===== src/rtl/fifo.sv =====
// Single-clock FIFO with one-cycle registered read data.
// full/empty are decoded from an occupancy counter, so no extra pointer bit is needed to tell them apart.
module fifo #(
  parameter int depth     = 32,
  parameter int width     = 64,
  parameter int ptr_width = 5
) (
  input  logic             clk,
  input  logic             rst,
  input  logic             we,
  input  logic             re,
  input  logic [width-1:0] data_in,
  output logic [width-1:0] data_out,
  output logic             full,
  output logic             empty
);

  localparam logic [ptr_width:0]   C_DEPTH   = (ptr_width + 1)'(depth);
  localparam logic [ptr_width:0]   C_CNT_0   = (ptr_width + 1)'(0);
  localparam logic [ptr_width:0]   C_CNT_1   = (ptr_width + 1)'(1);
  localparam logic [ptr_width-1:0] C_PTR_0   = (ptr_width)'(0);
  localparam logic [ptr_width-1:0] C_PTR_1   = (ptr_width)'(1);
  localparam logic [width-1:0]     C_DATA_0  = (width)'(0);

  logic [ptr_width-1:0] write_ptr;
  logic [ptr_width-1:0] read_ptr;
  logic [ptr_width:0]   count;
  logic [width-1:0]     r_mem [0:depth-1];

  logic w_wr_en;
  logic w_rd_en;

  // Status decode and accept qualification; a full FIFO rejects writes, an empty one rejects reads.
  always_comb begin
    full    = (count == C_DEPTH);
    empty   = (count == C_CNT_0);
    w_wr_en = we & ~full;
    w_rd_en = re & ~empty;
  end

  // Storage array; left uncleared, stale words become unreachable once the pointers reset.
  always_ff @(posedge clk) begin
    if (w_wr_en && rst) begin
      r_mem[write_ptr] <= data_in;
    end
  end

  // Pointer, occupancy and registered read-data state.
  always_ff @(posedge clk or negedge rst) begin
    if (!rst) begin
      write_ptr <= C_PTR_0;
      read_ptr  <= C_PTR_0;
      count     <= C_CNT_0;
      data_out  <= C_DATA_0;
    end else begin
      if (w_wr_en) begin
        write_ptr <= write_ptr + C_PTR_1;
      end else begin
        write_ptr <= write_ptr;
      end

      if (w_rd_en) begin
        read_ptr <= read_ptr + C_PTR_1;
        data_out <= r_mem[read_ptr];
      end else begin
        read_ptr <= read_ptr;
        data_out <= data_out;
      end

      // Simultaneous accepted read and write leave occupancy unchanged.
      case ({w_wr_en, w_rd_en})
        2'b10:   count <= count + C_CNT_1;
        2'b01:   count <= count - C_CNT_1;
        default: count <= count;
      endcase
    end
  end

endmodule


===== config.mk =====
export PLATFORM = asap7
export DESIGN_NAME = fifo
export DESIGN_NICKNAME = d
export VERILOG_FILES = /design/src/rtl/fifo.sv
export SDC_FILE = /design/constraint.sdc
export NUM_CORES = 2
export LEC_CHECK = 0
export ABC_CLOCK_PERIOD_IN_PS = 700
export BUFFER_PORTS_ARGS = -buffer_cell BUFx3_ASAP7_75t_R
export CORE_MARGIN = 2.5
export CORE_UTILIZATION = 40
export CORNER = WC
export CTS_BUF_LIST = BUFx4_ASAP7_75t_R
export DETAILED_ROUTE_END_ITERATION = 8
export REMOVE_ABC_BUFFERS = 1
export SLEW_MARGIN = 20
export SYNTH_ARGS = -nofsm -noshare
export SYNTH_HDL_FRONTEND = slang
export SYNTH_SLANG_ARGS = --single-unit

===== constraint.sdc =====
# times in ps, capacitances in fF
create_clock -name clk -period 700 [get_ports clk]
set_input_delay 140 -clock clk [delete_from_list [all_inputs] [get_ports clk]]
set_output_delay 140 -clock clk [all_outputs]
set_load 5 [all_outputs]

===== asap7_excerpts/config.mk =====
# Excerpt of asap7/config.mk
# A value set with ?= is a default, which the design's own settings replace.
export DONT_USE_CELLS          = *x1p*_ASAP7* *xp*_ASAP7*
export DONT_USE_CELLS          += SDF* ICG*
export MIN_ROUTING_LAYER       ?= M2
export MIN_CLK_ROUTING_LAYER   ?= M4
export MAX_ROUTING_LAYER       ?= M7

===== asap7_excerpts/tech.lef =====
# Excerpt of asap7/lef/asap7_tech_1x_201209.lef
LAYER M1
  TYPE ROUTING ;
  DIRECTION VERTICAL ;
  PITCH 0.036 ;
  WIDTH 0.018 ;
END M1
LAYER M2
  TYPE ROUTING ;
  DIRECTION HORIZONTAL ;
  WIDTH 0.018 ;
  PITCH 0.045 0.036 ;
END M2
LAYER M3
  TYPE ROUTING ;
  DIRECTION VERTICAL ;
  PITCH 0.036 ;
  WIDTH 0.018 ;
END M3
LAYER M4
  TYPE ROUTING ;
  DIRECTION HORIZONTAL ;
  PITCH 0.048 ;
  WIDTH 0.024 ;
END M4
LAYER M5
  TYPE ROUTING ;
  DIRECTION VERTICAL ;
  PITCH 0.048 ;
  WIDTH 0.024 ;
END M5
LAYER M6
  TYPE ROUTING ;
  DIRECTION HORIZONTAL ;
  PITCH 0.064 ;
  WIDTH 0.032 ;
END M6
LAYER M7
  TYPE ROUTING ;
  DIRECTION VERTICAL ;
  PITCH 0.064 ;
  WIDTH 0.032 ;
  TYPE ROUTING ;
  DIRECTION VERTICAL ;
END M7
# Excerpt of asap7/lef/asap7sc7p5t_28_R_1x_220121a.lef
SITE asap7sc7p5t
  CLASS CORE ;
  SIZE 0.054 BY 0.270 ;
END asap7sc7p5t

===== asap7_excerpts/setRC.tcl =====
# Excerpt of asap7/setRC.tcl
# kohm/um and fF/um, for estimates until the routed wires are extracted.
set_layer_rc -layer M2 -resistance 4.62311E-02 -capacitance 1.84542E-01
set_layer_rc -layer M3 -resistance 3.63251E-02 -capacitance 1.53955E-01
set_layer_rc -layer M4 -resistance 2.03083E-02 -capacitance 1.89434E-01
set_layer_rc -layer M5 -resistance 1.93005E-02 -capacitance 1.71593E-01
set_layer_rc -layer M6 -resistance 1.18619E-02 -capacitance 1.76146E-01
set_layer_rc -layer M7 -resistance 1.25311E-02 -capacitance 1.47030E-01
set_wire_rc -signal -resistance 3.23151E-02 -capacitance 1.73323E-01
set_wire_rc -clock -resistance 5.13971E-02 -capacitance 1.44549E-01

===== asap7_excerpts/cells.lib =====
/* Excerpt of the cell library that the flow read, with its values unchanged. It holds, for a
   selection of cell families, the type with the most instances after synthesis. Some cells of the
   worst setup path after synthesis are included. Some of that path's arcs have their delay table,
   in full. The other tables are samples, cut to their first index points. All files have the units
   and conditions of the first. Everything else is left out. */
/* asap7/lib/NLDM/asap7sc7p5t_AO_RVT_SS_nldm_211120.lib.gz */
library (asap7sc7p5t_AO_RVT_SS_nldm_211120) {
  delay_model : table_lookup;
  capacitive_load_unit (1,ff);
  leakage_power_unit : "1pW";
  time_unit : "1ps";
  voltage_unit : "1V";
  input_threshold_pct_fall : 50;
  input_threshold_pct_rise : 50;
  nom_temperature : 100;
  nom_voltage : 0.63;
  output_threshold_pct_fall : 50;
  output_threshold_pct_rise : 50;
  slew_lower_threshold_pct_fall : 10;
  slew_lower_threshold_pct_rise : 10;
  slew_upper_threshold_pct_fall : 90;
  slew_upper_threshold_pct_rise : 90;
  operating_conditions (PVT_0P63V_100C) {
    process : 1;
    temperature : 100;
    voltage : 0.63;
  }
  lu_table_template (delay_template_7x7_x1) {
    variable_1 : input_net_transition;
    variable_2 : total_output_net_capacitance;
  }
  power_lut_template (power_template_7x7_x1) {
    variable_1 : input_transition_time;
    variable_2 : total_output_net_capacitance;
  }
  cell (AO21x1_ASAP7_75t_R) {
    area : 0.08748;
    leakage_power () {
      value : 1595.57;
    }
    pin (Y) {
      direction : output;
      function : "(A1 * A2) + (B)";
      internal_power () {
        related_pin : "B";
        when : "(!A1 * !A2)";
        rise_power (power_template_7x7_x1) {
          index_1 ("5, 10");
          index_2 ("0.72, 1.44");
          values ( \
            "0.0825674, 0.085276", \
            "0.0801757, 0.0829891" \
          );
        }
      }
    }
    pin (A1) {
      direction : input;
      capacitance : 0.514506;
    }
    pin (A2) {
      direction : input;
      capacitance : 0.528252;
    }
    pin (B) {
      direction : input;
      capacitance : 0.529141;
    }
  }
  cell (AOI21x1_ASAP7_75t_R) {
    area : 0.11664;
    pin (Y) {
      direction : output;
      function : "(!A1 * !B) + (!A2 * !B)";
      timing () {
        related_pin : "A2";
        timing_sense : negative_unate;
        timing_type : combinational;
        cell_fall (delay_template_7x7_x1) {
          index_1 ("5, 10, 20, 40, 80, 160, 320");
          index_2 ("0.36, 0.72, 1.44, 2.88, 5.76, 11.52, 23.04");
          values ( \
            "9.17228, 10.7989, 14.006, 20.3367, 32.9258, 58.0341, 108.189", \
            "10.5141, 12.1533, 15.3691, 21.7282, 34.3128, 59.4333, 109.574", \
            "12.8582, 14.7071, 18.0327, 24.4116, 37.0325, 62.1217, 112.219", \
            "16.4604, 18.6395, 22.541, 29.6529, 42.3561, 67.3066, 117.723", \
            "21.5378, 24.4208, 29.4276, 37.9724, 52.5828, 78.2096, 128.611", \
            "28.1903, 32.1549, 38.9554, 50.2978, 68.5591, 98.1396, 150.36", \
            "37.0893, 42.5144, 51.7831, 67.3349, 91.6053, 128.979, 189.995" \
          );
        }
      }
    }
    pin (A1) {
      direction : input;
      capacitance : 1.02945;
    }
    pin (A2) {
      direction : input;
      capacitance : 0.885352;
    }
    pin (B) {
      direction : input;
      capacitance : 1.06635;
    }
  }
}
/* asap7/lib/NLDM/asap7sc7p5t_INVBUF_RVT_SS_nldm_220122.lib.gz */
library (asap7sc7p5t_INVBUF_RVT_SS_nldm_211120) {
  lu_table_template (delay_template_7x7_x1) {
    variable_1 : input_net_transition;
    variable_2 : total_output_net_capacitance;
  }
  cell (BUFx2_ASAP7_75t_R) {
    area : 0.0729;
    pin (Y) {
      direction : output;
      function : "A";
      timing () {
        related_pin : "A";
        timing_sense : positive_unate;
        timing_type : combinational;
        cell_fall (delay_template_7x7_x1) {
          index_1 ("5, 10, 20, 40, 80, 160, 320");
          index_2 ("1.44, 2.88, 5.76, 11.52, 23.04, 46.08, 92.16");
          values ( \
            "27.6902, 32.3373, 40.2369, 54.6986, 82.7959, 138.678, 250.223", \
            "29.3422, 33.9744, 41.8852, 56.3616, 84.4575, 140.361, 251.908", \
            "32.9584, 37.607, 45.5072, 60.0092, 88.1342, 144.035, 255.588", \
            "39.9892, 44.6455, 52.5143, 66.8659, 94.9252, 150.788, 262.339", \
            "51.0861, 56.051, 64.2226, 78.8034, 106.827, 162.144, 273.686", \
            "65.5947, 71.0918, 79.6918, 94.6481, 122.853, 178.479, 288.892", \
            "84.2326, 90.3932, 99.7744, 115.247, 143.56, 199.475, 310.949" \
          );
        }
      }
    }
    pin (A) {
      direction : input;
      capacitance : 0.5065;
    }
  }
}
/* asap7/lib/NLDM/asap7sc7p5t_SEQ_RVT_SS_nldm_220123.lib */
library (asap7sc7p5t_SEQ_RVT_SS_nldm_220123) {
  power_lut_template (passive_power_template_7x1) {
    variable_1 : input_transition_time;
  }
  cell (DFFHQNx1_ASAP7_75t_R) {
    area : 0.2916;
    leakage_power () {
      value : 3148.24;
    }
    pin (QN) {
      direction : output;
      function : "IQN";
    }
    pin (CLK) {
      direction : input;
      capacitance : 0.446638;
      internal_power () {
        when : "(!D * !QN)";
        fall_power (passive_power_template_7x1) {
          index_1 ("5, 10");
          values ( \
            "0.451302, 0.449199" \
          );
        }
      }
    }
    pin (D) {
      direction : input;
      capacitance : 0.524726;
    }
    ff (IQN,IQNN) {
      clocked_on : "CLK";
      next_state : "!D";
    }
  }
}
/* asap7/lib/NLDM/asap7sc7p5t_SIMPLE_RVT_SS_nldm_211120.lib.gz */
library (asap7sc7p5t_SIMPLE_RVT_SS_nldm_211120) {
  cell (NOR2x1_ASAP7_75t_R) {
    area : 0.08748;
    leakage_power () {
      value : 1352.53;
    }
    pin (Y) {
      direction : output;
      function : "(!A * !B)";
    }
    pin (A) {
      direction : input;
      capacitance : 0.940205;
    }
    pin (B) {
      direction : input;
      capacitance : 0.955654;
    }
  }
}

* The excerpt's cells in the synthesized netlist
** Instances and area
- AO21x1 :: count 2458, area of all instances 215.026 um^2
- DFFHQNx1 :: count 2048, area of all instances 597.197 um^2
- NOR2x1 :: count 2009, area of all instances 175.747 um^2
- BUFx2 :: count 832, area of all instances 60.653 um^2
- AOI21x1 :: count 13, area of all instances 1.516 um^2
- other types (38) :: count 3629, area of all instances 354.979 um^2
- total :: count 10989, area of all instances 1405.118 um^2

* Worst setup path after synthesis, arc by arc
Ideal clock, no wire load.
** Launch
- Path kind :: register -> register
- Launch clock arrival :: 0.0 ps
** Arcs
- DFFASRHQNx1 :: timing arc CLK->QN, transitions rise->rise, input transition 0.0 ps, fanout 7, output load 4.66 fF, arc delay 108.9 ps
- AND5x2 :: timing arc C->Y, transitions rise->rise, input transition 86.0 ps, fanout 6, output load 3.88 fF, arc delay 80.8 ps
- AOI21x1 :: timing arc A2->Y, transitions rise->fall, input transition 43.3 ps, fanout 3, output load 2.36 fF, arc delay 27.7 ps
- BUFx2 :: timing arc A->Y, transitions fall->fall, input transition 35.3 ps, fanout 10, output load 4.86 fF, arc delay 48.4 ps
- AND2x2 :: timing arc A->Y, transitions fall->fall, input transition 31.4 ps, fanout 3, output load 2.35 fF, arc delay 42.1 ps
- FAx1 :: timing arc CI->CON, transitions fall->rise, input transition 20.0 ps, fanout 3, output load 1.89 fF, arc delay 47.4 ps
- NOR2x1 :: timing arc A->Y, transitions rise->fall, input transition 86.4 ps, fanout 2, output load 0.90 fF, arc delay 35.2 ps
- AO32x1 :: timing arc B2->Y, transitions fall->fall, input transition 33.9 ps, fanout 1, output load 0.77 fF, arc delay 52.0 ps
- XNOR2x2 :: timing arc B->Y, transitions fall->rise, input transition 19.2 ps, fanout 1, output load 0.53 fF, arc delay 43.2 ps
** End of the path
- Arrival time :: 485.8 ps
- Data required time :: 665.6 ps
- Setup slack :: 179.7 ps

==> summary.txt <==
Run status
  • Status: finished clean

STA
  • Setup violators final: 0
  • Worst hold margin: 35.41 ps
  • Final worst-path cycle share: 0.9415
  • Max-slew violation count: 0
  • RSZ-0062 raised after global routing: no
  • Fin. Hold Viols: 0
  • Skew final: 23.64 ps
  • Final WS setup: 40.96 ps
  • Post-route minimum period: 659.0 ps
  • F_max: 1517 MHz
  • Slew HR: 0.1885
  • Slew @ Worst Pin: 259.7 ps

Route
  • Vias: 98,130
  • Number of iterations in the first detailed-routing pass: 5
  • Total Wirelength: 36,450 microns
  • DR iter-0 viols: 2,171
  • Antenna Nets Post-Route: 0
  • DRC viols: 0
  • WL/cell: 3.042 microns
  • Vias per inst: 8.188

Clock tree
  • Clock Latency Late Sink: 242 ps
  • Cts bufs inserted: 380
  • Clk root buf: BUFx4
  • CTS Sinks: 2,128
  • Clock slew at reported path FFs: 27 ps
  • CTS H-Tree Depth: 5
  • CTS tree: built
  • Maximum clock path buffer count: 4

Final layout
  • Post-route insts no fill: 11,980
  • Total Nets Final: 11,110
  • Share of cells above drive strength 1: 0.2421
  • Area grow syn2layout: 4.647%
  • Filler Cells Inserted: 16,740
  • Final Core Density: 0.4221
  • Number of diodes: 0

Logic synthesis
  • Area contributors post-synth: DFFHQNx1 (43%), AO21x1 (15%), NOR2x1 (13%)
  • Largest area contributor in the netlist: DFFHQNx1
  • Yosys warns: 1
  • Synth Cell Area: 1405 sq um
  • Seq/Total Area, Yosys: 0.4466
  • Synth cell types: 43
  • Top cell type's share of synthesized area: 0.4250
  • #FFs+latches synth: 2,128
  • Async SR Flop Fraction: 0.03759
  • Syn avg cell area: 0.1279 sq um
  • Synth Instances: 10,990
  • Ys flop type: DFFHQNx1

Placement
  • DP Worst Slack: 66.66 ps
  • Placed cells: 11,120
  • Hpwl dp: 21,840 microns
  • Port Buf Inserts: 133
  • Routability-driven placement congestion ratio: 0.5678

Power and ir drop
  • Peak supply drop: 5015 uV
  • Pleak: 16,060 nW
  • Total power: 14.95 mW
  • Pwr dens: 10,170 nW/um^2

Floorplan
  • Initial Utilization: 0.4034
  • FP Rows: 218
  • Die area: 4130 sq um
  • Ports: 134
  • Core area: 3484 sq um
  • Chip height: 64.27 microns
  • Die X: 64.27 microns

GRT
  • All-Layer GR Usage: 0.1016
  • Number of global-route vias before repair: 85,190
  • Grt ovf: 0
  • Largest net degree at the start of global routing: 84
  • First-pass GRT wire length: 52,440 microns

Min path
  • Hold WC Path Type: input pin to asynchronous set/reset pin

Setup path
  • Critical Path Source Type: flip-flop
  • Crit path arrival time: 881 ps
  • Critical Path Fanout Max: 42
  • Setup crit end kind: flip-flop
  • CP required: 922 ps
  • CP Class: flip-flop to flip-flop
  • R2R Setup Slk: 41 ps

Flow run
  • Max_cap viols: 0
state kept, by name, summed over array words and instances, names as in the netlist:
signal	count
r_mem	2048
read_ptr	5
write_ptr	5
data_out	64
count	6
per-layer routing:
layer	track usage	routed length, microns	vias to the layer above
M6	0	6	2
M2	0.2515	14730	55050
M3	0.2056	17270	5811
M5	0.01519	785	8
M4	0.02039	3664	687
M1	-	-	36570
M7	0	0	-
metrics by stage:
stage                     instance area, sq um  TNS [ps]
after global routing                      1470         0
after CTS                                 1469         0
after global placement                    1389         0
after detailed placement                  1390         0
final                                     1470         0
after floorplan                           1319  -1058300
power breakdown:
part,internal [mW],switching [mW]
sequential,5.45,1.01
clock,1.17,1.06
combinational,3.44,2.80
total,10.1,4.87
worst max-delay path: stages, from the launching register on:
cell         delay (ps)
DFFASRHQNx1         117
BUFx6f               70
BUFx6f               59
BUFx5                81
NAND2x1              24
OA211x2              55
OR3x1                47
AND3x1               27
OR4x1                73
OA211x2              64
cell families (layout without fill, tap and decap cells):
| kind of cell | after synthesis | count (layout) | synth area share |
|---|---|---|---|
| AOI/OAI and AO/OA | 3513 | 3513 | 0.2463 |
| xor gates and xnor gates | 12 | 12 | 0.001370 |
| adders and majority gates | 1 | 1 | 0.0001453 |
| buffers and inverters | 1832 | 2092 | 0.08592 |
| DFF | 2128 | 2128 | 0.4466 |
| other | 1 | 80 | 0.00003113 |
| and+or+nand+nor | 3502 | 3502 | 0.2196 |
layout make-up:
| class | count | area, sq um | area share |
|---|---|---|---|
| Inverter | 719 | 31.71 | 0.02157 |
| Tap cell | 656 | 19.13 | 0.01301 |
| Timing Repair Buffer | 708 | 66.65 | 0.04532 |
| Clock buffer | 578 | 58.99 | 0.04012 |
| Tie cell | 80 | 3.499 | 0.002380 |
| Clock inverter | 87 | 6.022 | 0.004095 |
| Multi-Input combinational cell | 7028 | 656.9 | 0.4467 |
| Sequential cell | 2128 | 627.5 | 0.4268 |
worst paths after layout:
path,end,cells after the start,start
max,data_out[23],9,read_ptr[0]
min,data_out[17],6,rst
max reg2reg,data_out[23],9,read_ptr[0]
min reg2reg,r_mem[20][63],1,r_mem[20][63]
max in group asynchronous,data_out[40],8,rst
min in group clk,r_mem[13][29],5,data_in[29]
what timing repair did:
item,4_1_cts,5_1_grt
pin swaps,0,1
hold buffers,190,4
resized for setup,1,1
endpoints found under the hold margin,2109,6
endpoints found under the setup margin,2,1
setup buffers,4,2
cells in the mapped netlist (2+ instances only):
cell,n
OR2x2,46
OAI21x1,16
AOI22x1,52
AO221x1,23
OA31x2,3
AOI211x1,23
OA33x2,35
AND4x1,5
DFFASRHQNx1,80
AND3x1,58
INVx2,3
OA211x2,697
BUFx12f,5
AO33x2,3
AOI21x1,13
BUFx4f,25
NAND2x1,679
AOI221x1,26
AO22x1,12
OR5x1,29
BUFx5,4
AND2x2,443
AO222x2,32
BUFx6f,39
AO21x1,2458
AND5x1,5
OR4x1,52
OA21x2,86
INVx1,716
DFFHQNx1,2048
NOR2x1,2009
BUFx3,208
AO32x1,32
BUFx2,832
XNOR2x2,12
NOR2x2,2
OR3x1,172
cell usage in the layout, fill, tap and decap left out, types with 13 or more instances in the layout:
cell type    synthesis  layout
DFFASRHQNx1         80      80
AOI21x1             13      13
AO32x1              32      32
BUFx6f              39     116
OAI21x1             16      16
OR3x1              172     172
BUFx2              832     321
OA33x2              35      35
INVx1              716     714
OA211x2            697     697
BUFx3              208     206
AO221x1             23      23
OR5x1               29      29
NOR2x1            2009    2009
AND3x1              58      58
OR2x2               46      46
BUFx5                4      60
OR4x1               52      52
AOI211x1            23      23
AND2x2             443     443
NAND2x1            679     678
OA21x2              86      86
INVx2                3      69
TIEHIx1              1      80
AO222x2             32      32
DFFHQNx1          2048    2048
AO21x1            2458    2457
AOI22x1             52      52
AOI221x1            26      26
BUFx4                0     578
Note: power is estimated with default switching activity, not from simulation.
